==> src/rtl/dmem_arbiter.sv <==
// Data-memory port arbiter between the CPU MEM stage and a host loader/dump port.
// The CPU wins contention until the host has lost STARVE_LIMIT cycles in a row.
module dmem_arbiter #(
    parameter int AW           = 8,
    parameter int DW           = 8,
    parameter int STARVE_LIMIT = 4
) (
    input  logic          clk,
    input  logic          reset,
    input  logic          cpu_req,
    input  logic          cpu_we,
    input  logic [AW-1:0] cpu_addr,
    input  logic [DW-1:0] cpu_wdata,
    output logic          cpu_stall,
    output logic [DW-1:0] cpu_rdata,
    input  logic          host_req,
    input  logic          host_we,
    input  logic [AW-1:0] host_addr,
    input  logic [DW-1:0] host_wdata,
    output logic          host_gnt,
    output logic          host_rvalid,
    output logic [DW-1:0] host_rdata,
    output logic          mem_we,
    output logic          mem_re,
    output logic [AW-1:0] mem_addr,
    output logic [DW-1:0] mem_wdata,
    input  logic [DW-1:0] mem_rdata,
    output logic [1:0]    dbg_rd_state,
    output logic [3:0]    dbg_wait_cnt
);

    // Handshake: a request is held by its owner; grant is combinational in the
    // request cycle, writes retire at that edge, read data returns on the next cycle.
    typedef enum logic [1:0] {
        IDLE    = 2'd0,
        CPU_RD  = 2'd1,
        HOST_RD = 2'd2
    } rd_state_e;

    localparam logic [3:0] LIMIT = 4'(STARVE_LIMIT);

    rd_state_e     rd_state_q, rd_state_d;
    logic [3:0]    wait_cnt_q, wait_cnt_d;
    logic [DW-1:0] cpu_rdata_q;
    logic [DW-1:0] host_rdata_q;
    logic          cpu_grant;
    logic          host_forced;

    // Reset gates every grant so no strobe can escape while reset is low.
    assign host_forced = (wait_cnt_q == LIMIT);
    assign host_gnt    = reset & host_req & (~cpu_req | host_forced);
    assign cpu_grant   = reset & cpu_req & ~host_gnt;
    assign cpu_stall   = reset & cpu_req & ~cpu_grant;

    always_comb begin
        mem_we    = 1'b0;
        mem_re    = 1'b0;
        mem_addr  = '0;
        mem_wdata = '0;
        if (host_gnt) begin
            mem_we    = host_we;
            mem_re    = ~host_we;
            mem_addr  = host_addr;
            mem_wdata = host_wdata;
        end else if (cpu_grant) begin
            mem_we    = cpu_we;
            mem_re    = ~cpu_we;
            mem_addr  = cpu_addr;
            mem_wdata = cpu_wdata;
        end
    end

    always_comb begin
        wait_cnt_d = '0;
        if (host_req && !host_gnt) begin
            wait_cnt_d = (wait_cnt_q == LIMIT) ? LIMIT : wait_cnt_q + 4'd1;
        end
    end

    always_comb begin
        rd_state_d = IDLE;
        if (cpu_grant && !cpu_we) begin
            rd_state_d = CPU_RD;
        end else if (host_gnt && !host_we) begin
            rd_state_d = HOST_RD;
        end
    end

    // The read owner is recorded at the grant edge so returning data is steered
    // to whoever issued it, even when the other side is granted in that cycle.
    always_ff @(posedge clk or negedge reset) begin
        if (!reset) begin
            rd_state_q   <= IDLE;
            wait_cnt_q   <= '0;
            cpu_rdata_q  <= '0;
            host_rdata_q <= '0;
        end else begin
            rd_state_q <= rd_state_d;
            wait_cnt_q <= wait_cnt_d;
            if (rd_state_q == CPU_RD) begin
                cpu_rdata_q <= mem_rdata;
            end
            if (rd_state_q == HOST_RD) begin
                host_rdata_q <= mem_rdata;
            end
        end
    end

    assign cpu_rdata    = (rd_state_q == CPU_RD) ? mem_rdata : cpu_rdata_q;
    assign host_rdata   = (rd_state_q == HOST_RD) ? mem_rdata : host_rdata_q;
    assign host_rvalid  = (rd_state_q == HOST_RD);
    assign dbg_rd_state = rd_state_q;
    assign dbg_wait_cnt = wait_cnt_q;

endmodule

==> config.mk <==
export PLATFORM = asap7
export DESIGN_NAME = dmem_arbiter
export DESIGN_NICKNAME = d
export VERILOG_FILES = /design/src/rtl/dmem_arbiter.sv
export SDC_FILE = /design/constraint.sdc
export NUM_CORES = 1
export LEC_CHECK = 0
export BUFFER_PORTS_ARGS = -buffer_cell BUFx2_ASAP7_75t_R
export CAP_MARGIN = 40
export CORE_UTILIZATION = 40
export CORNER = TC
export DETAILED_ROUTE_END_ITERATION = 8
export PLACE_DENSITY_LB_ADDON = 0.15
export SLEW_MARGIN = 20
export SYNTH_ARGS = -nofsm -noshare
export SYNTH_HDL_FRONTEND = slang
export SYNTH_SLANG_ARGS = --single-unit
==> constraint.sdc <==
# times in ps, capacitances in fF
create_clock -name clk -period 220 [get_ports clk]
set_input_delay 33 -clock clk [delete_from_list [all_inputs] [get_ports clk]]
set_output_delay 33 -clock clk [all_outputs]
set_load 5 [all_outputs]
==> flow_summary.toml, run 1 <==
[global_route]
grt_max_degree = 25
globalRouteOverflowTotal = 0
grt_pass1_wl_um = 895
grt_pass1_vias = 1855
grtUsageTotal = 0.0926

[die]
fp.coreArea_um2 = 43.0
ios = 89
dieArea_um2 = 75.8
die_w_um = 8.71
start_util = 0.418
die_h_um = 8.71
core.rowCount = 24

[routing]
route.detailed.drc = 0
firstDrtPassIters = 6
drtAntennaViolNets = 0
via_per_inst = 6.34
drt_wl_total_um = 583
drt_iter0_drc = 70
num_vias = 1865
wire_per_inst_um = 1.98

[worst_setup_path]
setup.worst_path.end_class = "output port"
path_cells = "INVx4 -> NAND2x2 -> OR3x1 -> BUFx6f -> AO33x2 -> BUFx6f"
slowest_delay_ps = 79
slowest_stage = "DFFASRHQNx1"
crit_top_cell = "BUFx6f"
path_class = "register to output port"
worst-path-max-fanout = 19
crit_family = "flip-flops"
cp_data_required_time_ps = 187
arrival_ps = 281
cp.buffers_inverters = 3
cp-start-kind = "register"

[power]
powerDensity_nw_per_um2 = 12600
p_total_uw = 410
p_leak_nw = 31.8
ir_drop_v = 0.00342

[yosys]
ys_ff_latch = 22
synth_most_common_cell = "DFFASRHQNx1"
synth_top_area_frac = 0.464
ys_types = 25
synth_common_cells = "DFFASRHQNx1, NAND2x1, AO33x2, OA21x2, INVx1"
syn_inst = 117
ys_seq_area_frac = 0.464
synth.largest_area_cell = "DFFASRHQNx1"
synth_flop_cell = "DFFASRHQNx1"
netlist_area_um2 = 18.0
avgSynthCellArea_um2 = 0.154
ys_warn_count = 1
synth_area_leaders = "DFFASRHQNx1, AO33x2, OA21x2, NAND2x1, AND2x2"
async_reset_ff_frac = 1.00

[cts]
cts_buffers = 3
clock_sinks = 22
clock_path_buffers = 2
clockRootBuffer = "BUFx2"
clk_latency_ps = 49
clk_pin_slew_ps = 42
htree_levels = 1
cts_tree = "built"

[sta]
finalCritPeriodShare = 1.43
fin_ws_ps = -93.9
max_freq_mhz = 3190
rsz0062_at_grt = "true"
finalHoldViolCount = 0
max_slew_margin = 0.783
setup_viol = 38
finalCriticalPeriod_ps = 314
timing.hold.ws_ps = 2.82
tightest_slew_ps = 69.4
clock-skew-final_ps = 5.59
slew_violations = 0

[status]
status = "complete, but fails checks"
violations = "setup timing"

[placed_design]
placed_area_um2 = 27.1
place_hpwl_um = 397
io_buffers = 88
gp_routability_congestion = 0.580
preCtsSetupSlack_ps = -36.0

[finish]
n_antenna_cell = 0
syn2layout_area_growth_pct = 81.4
design_area_um2 = 32.6
nets = 293
n_fill_cell = 209
drive_above_1_share = 0.732

[job]
drv_cap = 0

[min_path]
hp-class = "input port to register"
==> power breakdown <==
part           switching (mW)  internal, mW  total (mW)  leakage [nW]
clock                  0.0379        0.0161      0.0540         0.281
sequential             0.0125         0.122       0.135          3.89
combinational           0.103         0.118       0.222          27.6
total                   0.154         0.257       0.410          31.8
==> worst paths after layout <==
kind	from	slack, ps	cells past startpoint	endpoint
worst max register to register	dbg_wait_cnt[0]$_DFF_PN0_	7	4	dbg_wait_cnt[3]$_DFF_PN0_
worst min-delay path	mem_rdata[2]	3	2	host_rdata_q[2]$_DFF_PN0_
worst min register to register	host_rdata_q[6]$_DFF_PN0_	67	2	host_rdata_q[6]$_DFF_PN0_
max in group asynchronous	reset	179	3	host_rdata_q[6]$_DFF_PN0_
min in group asynchronous	reset	14	3	dbg_rd_state[1]$_DFF_PN0_
worst max-delay path	dbg_wait_cnt[2]$_DFF_PN0_	-94	6	mem_addr[2]
==> per-stage QoR <==
| step | instances | setup TNS, ps | utilization |
|---|---|---|---|
| finish | 294 | -2685 | 0.758 |
| CTS | 292 | -2552 | 0.738 |
| detailed placement | 277 | -735 | 0.630 |
| floorplan | 138 | -543 | - |
| global placement | 277 | -646 | 0.630 |
| global route | 294 | -2951 | 0.758 |
==> state kept, by name, summed over array words and instances, names as in the netlist <==
name and count:
cpu_rdata_q 8, dbg_rd_state 2, dbg_wait_cnt 4, host_rdata_q 8
==> cell families after synthesis <==
family	share of synthesized area
buffers and inverters	0.0891
other	0.00243
and+or+nand+nor	0.169
AOI/OAI and AO/OA	0.259
DFF	0.464
xor gates and xnor gates	0.0178
==> repair_timing <==
item | in CTS | in global routing
cloned | 3 | 0
hold buffers | 1 | 1
gates resized for setup | 124 | 16
setup endpoints to repair | 39 | 41
setup buffers | 9 | 2
hold endpoints to repair | 1 | 1
pin swaps | 7 | 5
==> worst reg2reg max path, stage delays in order (launching register included) <==
cell,delay (ps)
DFFASRHQNx1,83
BUFx3,34
OR3x1,35
XNOR2x2,31
AND2x2,19
==> layout make-up <==
class                   count  area, um^2  share of cell area
clock buffers               3       0.219             0.00670
clock inverters             1      0.0729             0.00223
inverters                  13       0.700              0.0214
multi-input cells          74        9.07               0.278
flip-flops and latches     22        8.34               0.255
well taps                  48        1.40              0.0429
tie cells                  22       0.962              0.0295
repair buffers            111        11.9               0.364
==> cells in the final DEF, fill, tap and decap left out <==
cell	count
BUFx2	52
BUFx6f	46
DFFASRHQNx1	22
TIEHIx1	22
AO33x2	17
OA21x2	17
BUFx3	14
NAND2x2	13
NAND2x1	8
INVx1	7
AND2x2	4
INVx2	4
AND3x1	3
AND2x4	2
INVx3	2
OR3x1	2
INVx4	1
AO31x2	1
AO21x1	1
AND4x1	1
XOR2x2	1
AND3x4	1
AND3x2	1
XNOR2x2	1
AO32x2	1
BUFx4f	1
BUFx12f	1
==> metal layers <==
layer / vias up / global-route usage / routed length [um]
M7: - / 0 / 0
M5: 0 / 0.0452 / 44
M3: 185 / 0.194 / 294
M2: 962 / 0.179 / 177
M4: 53 / 0.0324 / 66
M1: 665 / - / -
M6: 0 / 0 / 0
Power figures use the tool's default switching activity.
==> inputs of run 2 (changes only) <==
clock period = 290 ps   (was 220 ps; I/O delays follow)
==> flow_summary.toml, run 2 (synthesized netlist as in run 1, its figures left out) <==
[global_route]
grt_pass1_wl_um = 851
grtUsageTotal = 0.0878
grt_max_degree = 25
globalRouteOverflowTotal = 0
grt_pass1_vias = 1781

[die]
ios = 89
start_util = 0.418
fp.coreArea_um2 = 43.0
die_h_um = 8.71
dieArea_um2 = 75.8
core.rowCount = 24
die_w_um = 8.71

[finish]
nets = 285
drive_above_1_share = 0.668
n_fill_cell = 230
syn2layout_area_growth_pct = 67.9
design_area_um2 = 30.2
n_antenna_cell = 0
final_common_cell = "BUFx2"
layout_common_cells = "BUFx2, BUFx6f, DFFASRHQNx1, TIEHIx1, BUFx3"

[routing]
wire_per_inst_um = 1.95
num_vias = 1847
route.detailed.drc = 0
via_per_inst = 6.46
drt_wl_total_um = 558
drtAntennaViolNets = 0
drt_iter0_drc = 42
firstDrtPassIters = 3

[power]
p_leak_nw = 26.8
powerDensity_nw_per_um2 = 9360
ir_drop_v = 0.00219

[job]
drv_cap = 0

[worst_setup_path]
arrival_ps = 279
cp_data_required_time_ps = 247
cp-start-kind = "register"
setup.worst_path.end_class = "output port"
worst-path-max-fanout = 19
path_class = "register to output port"
r2r_slack_ps = 54

[sta]
finalHoldViolCount = 0
timing.hold.ws_ps = 10.6
max_freq_mhz = 3100
tightest_slew_ps = 74.7
clock-skew-final_ps = 5.09
max_slew_margin = 0.767
slew_violations = 0
finalCriticalPeriod_ps = 323
finalCritPeriodShare = 1.11
fin_ws_ps = -32.9
rsz0062_at_grt = "true"
setup_viol = 19

[placed_design]
place_hpwl_um = 391
io_buffers = 88
placed_area_um2 = 26.4
gp_routability_congestion = 0.554

[status]
status = "complete, but fails checks"
violations = "setup timing"

[cts]
htree_levels = 1
clockRootBuffer = "BUFx2"
clock_path_buffers = 2
clk_pin_slew_ps = 39
cts_buffers = 3
cts_tree = "built"
clock_sinks = 22
clk_latency_ps = 48

[min_path]
hp-class = "input port to register"
-- run 2: critical path, stage by stage, from the launching register on --
cell and delay, ps:
DFFASRHQNx1 78, INVx4 17, NAND2x2 10, OR3x1 31
BUFx6f 25, AO33x2 44, BUFx6f 21
-- run 2: layout make-up --
class	count	area, um^2	area share
clock buffers	3	0.219	0.00724
well taps	48	1.40	0.0463
repair buffers	101	9.64	0.319
inverters	13	0.671	0.0222
flip-flops and latches	22	8.34	0.276
tie cells	22	0.962	0.0319
multi-input cells	76	8.91	0.295
clock inverters	1	0.0729	0.00241
-- run 2: where the power goes --
group	internal (mW)	leakage (nW)	switching, mW
Combinational	0.0692	22.6	0.0744
Sequential	0.0927	3.89	0.00688
Clock	0.0122	0.281	0.0272
Total	0.174	26.8	0.108
-- run 2: path summary, 6_finish.rpt --
kind | startpoint | end | cells past startpoint
hold reg to reg | cpu_rdata_q[6]$_DFF_PN0_ | cpu_rdata_q[6]$_DFF_PN0_ | 2
hold / removal | host_we | dbg_rd_state[1]$_DFF_PN0_ | 3
min in group asynchronous | reset | host_rdata_q[6]$_DFF_PN0_ | 2
setup / recovery | dbg_wait_cnt[2]$_DFF_PN0_ | mem_addr[7] | 6
setup reg to reg | dbg_wait_cnt[0]$_DFF_PN0_ | dbg_wait_cnt[3]$_DFF_PN0_ | 5
max in group asynchronous | reset | host_rdata_q[4]$_DFF_PN0_ | 2
-- run 2: metal layers --
layer	vias up	GRT usage	share of wire	wire [um]
M5	0	0.0554	0.12	65
M3	185	0.171	0.48	268
M6	0	0	0	0
M4	75	0.0324	0.11	62
M7	-	0	0	0
M2	930	0.172	0.29	162
M1	657	-	-	-
-- run 2: timing repair --
action | 4_1_cts | 5_1_grt
gates cloned | 4 | 0
endpoints found under the setup margin | 36 | 35
hold buffers | 0 | 0
setup buffers | 6 | 1
gates resized for setup | 61 | 26
pin swaps | 4 | 8
-- run 2: metrics by stage --
step            util  setup TNS [ps]  std cells  power (mW)  setup slack [ps]
6_report       0.702            -549        286       0.283             -32.9
5_1_grt        0.702            -657        286       0.290             -37.3
4_1_cts        0.687            -501        285       0.274             -29.3
3_5_place_dp   0.612               0        271       0.224              23.2
3_3_place_gp   0.612               0        271       0.222              27.9
2_1_floorplan      -               0        138       0.184              22.4
==> inputs of run 3 (changes only) <==
--- a/config.mk
+++ b/config.mk
@@ -13,2 +13,3 @@
 export PLACE_DENSITY_LB_ADDON = 0.15
+export RECOVER_POWER = 50
 export SLEW_MARGIN = 20
--- a/constraint.sdc
+++ b/constraint.sdc
@@ -4,2 +4,2 @@
 set_output_delay 43.5 -clock clk [all_outputs]
-set_load 5 [all_outputs]
+set_load 10 [all_outputs]
==> flow_summary.toml, run 3 (synthesized netlist as in run 1, its figures left out) <==
[status]
status = "complete, but fails checks"
violations = "setup timing"

[sta]
fin_ws_ps = -34.0
finalCritPeriodShare = 1.12
tightest_slew_ps = 102
max_slew_margin = 0.680
rsz0062_at_grt = "true"
slew_violations = 0
clock-skew-final_ps = 4.34
max_freq_mhz = 3090
setup_viol = 25
finalHoldViolCount = 0
finalCriticalPeriod_ps = 324

[finish]
syn2layout_area_growth_pct = 74.9
seqCellArea_um2 = 8.34
final_common_cell = "BUFx2"
drive_above_1_share = 0.704
layout_common_cells = "BUFx2, BUFx6f, DFFASRHQNx1, TIEHIx1"
multi_input_area_um2 = 8.54
n_antenna_cell = 0
nets = 287
n_fill_cell = 225

[routing]
wl_m3_um = 271
m4_length_um = 53
drt_iter0_drc = 35
m2Wirelength_um = 162
firstDrtPassIters = 3
num_vias = 1845
via_per_inst = 6.41
drtAntennaViolNets = 0
route.detailed.drc = 0
drt_wl_total_um = 564
wire_per_inst_um = 1.96

[placed_design]
preCtsSetupSlack_ps = 14.5
place_hpwl_um = 400
gp_routability_congestion = 0.647
io_buffers = 88

[worst_setup_path]
crit_top_cell = "BUFx6f"
worst-path-max-fanout = 19
cp.buffers_inverters = 2
slowest_delay_ps = 70
setup.worst_path.end_class = "output port"
crit_family = "flip-flops"
path_class = "register to output port"
cp_data_required_time_ps = 247
slowest_stage = "DFFASRHQNx1"
path_cells = "AND2x4 -> NAND2x2 -> OR3x1 -> BUFx6f -> AO33x2 -> BUFx6f"
cp-start-kind = "register"
arrival_ps = 281

[power]
p_total_uw = 350
internal_power_uw = 201
p_leak_nw = 29.8
ir_drop_v = 0.00294
p_comb_frac = 0.574
clockPowerShare = 0.135
p_sw_frac = 0.425
switching_power_uw = 149
power_frac_seq = 0.292
powerDensity_nw_per_um2 = 11100

[global_route]
grt_max_degree = 25
globalRouteOverflowTotal = 0
grt_pass1_vias = 1776
grt_pass1_wl_um = 837
grtUsageTotal = 0.0871

[cts]
htree_levels = 1
clockRootBuffer = "BUFx2"
clock_sinks = 22
cts_buffers = 3
clock_path_buffers = 2
clk_latency_ps = 47
clk_pin_slew_ps = 35
cts_tree = "built"

[die]
dieArea_um2 = 75.8
die_h_um = 8.71
core.rowCount = 24
fp.coreArea_um2 = 43.0
ios = 89
die_w_um = 8.71
start_util = 0.418

[min_path]
hp-class = "input port to register"

[job]
drv_cap = 0
## run 3: routing by layer
layer / up-vias / global-route usage / part of all wire
M7: - / 0 / 0
M4: 85 / 0.0389 / 0.094
M5: 0 / 0.0713 / 0.14
M1: 651 / - / -
M2: 943 / 0.154 / 0.29
M3: 166 / 0.167 / 0.48
M6: 0 / 0 / 0
## run 3: layout make-up
type	instances	share of cell area
well taps	48	0.0445
multi-input cells	72	0.272
inverters	13	0.0213
flip-flops and latches	22	0.265
tie cells	22	0.0306
repair buffers	107	0.354
clock buffers	4	0.0125
## run 3: metrics by stage
stage	TNS [ps]	util	cells	area [um^2]	hold slack, ps
floorplan	-0.713	-	138	18.9	22.3
global placement	0	0.619	273	26.6	66.8
detailed placement	0	0.619	273	26.6	67.1
CTS	-586	0.689	283	29.7	10.5
global route	-886	0.731	288	31.5	9.40
finish	-658	0.731	288	31.5	12.1
## run 3: path summary, 6_finish.rpt
check | from | endpoint | slack [ps] | cells after the start
max in group asynchronous | reset | dbg_rd_state[0]$_DFF_PN0_ | 237 | 2
max reg2reg | dbg_wait_cnt[0]$_DFF_PN0_ | dbg_wait_cnt[3]$_DFF_PN0_ | 69 | 4
min | host_we | dbg_rd_state[1]$_DFF_PN0_ | 12 | 3
max | dbg_wait_cnt[1]$_DFF_PN0_ | mem_addr[3] | -34 | 6
min reg2reg | cpu_rdata_q[0]$_DFF_PN0_ | cpu_rdata_q[0]$_DFF_PN0_ | 67 | 2
min in group asynchronous | reset | host_rdata_q[6]$_DFF_PN0_ | 24 | 2
## run 3: worst register-to-register path, stage delays in order (launching register included)
cell,delay [ps]
DFFASRHQNx1,82
BUFx2,36
OR3x1,37
XNOR2x2,32
AND2x2,19
## run 3: what timing repair did
| item | 4_1_cts | 5_1_grt |
|---|---|---|
| pin swaps | 0 | 1 |
| gates resized for setup | 92 | 43 |
| hold buffers | 0 | 0 |
| gates cloned | 3 | 2 |
| endpoints found under the setup margin | 35 | 36 |
| setup buffers | 3 | 3 |
## run 3: power groups by stage
stage               clock network (mW)  registers, mW  logic (mW)
floorplan                            0          0.102       0.121
global placement                     0          0.102       0.160
detailed placement                   0          0.102       0.161
CTS                             0.0480          0.100       0.179
global route                    0.0506          0.103       0.206
finish                          0.0473          0.102       0.201
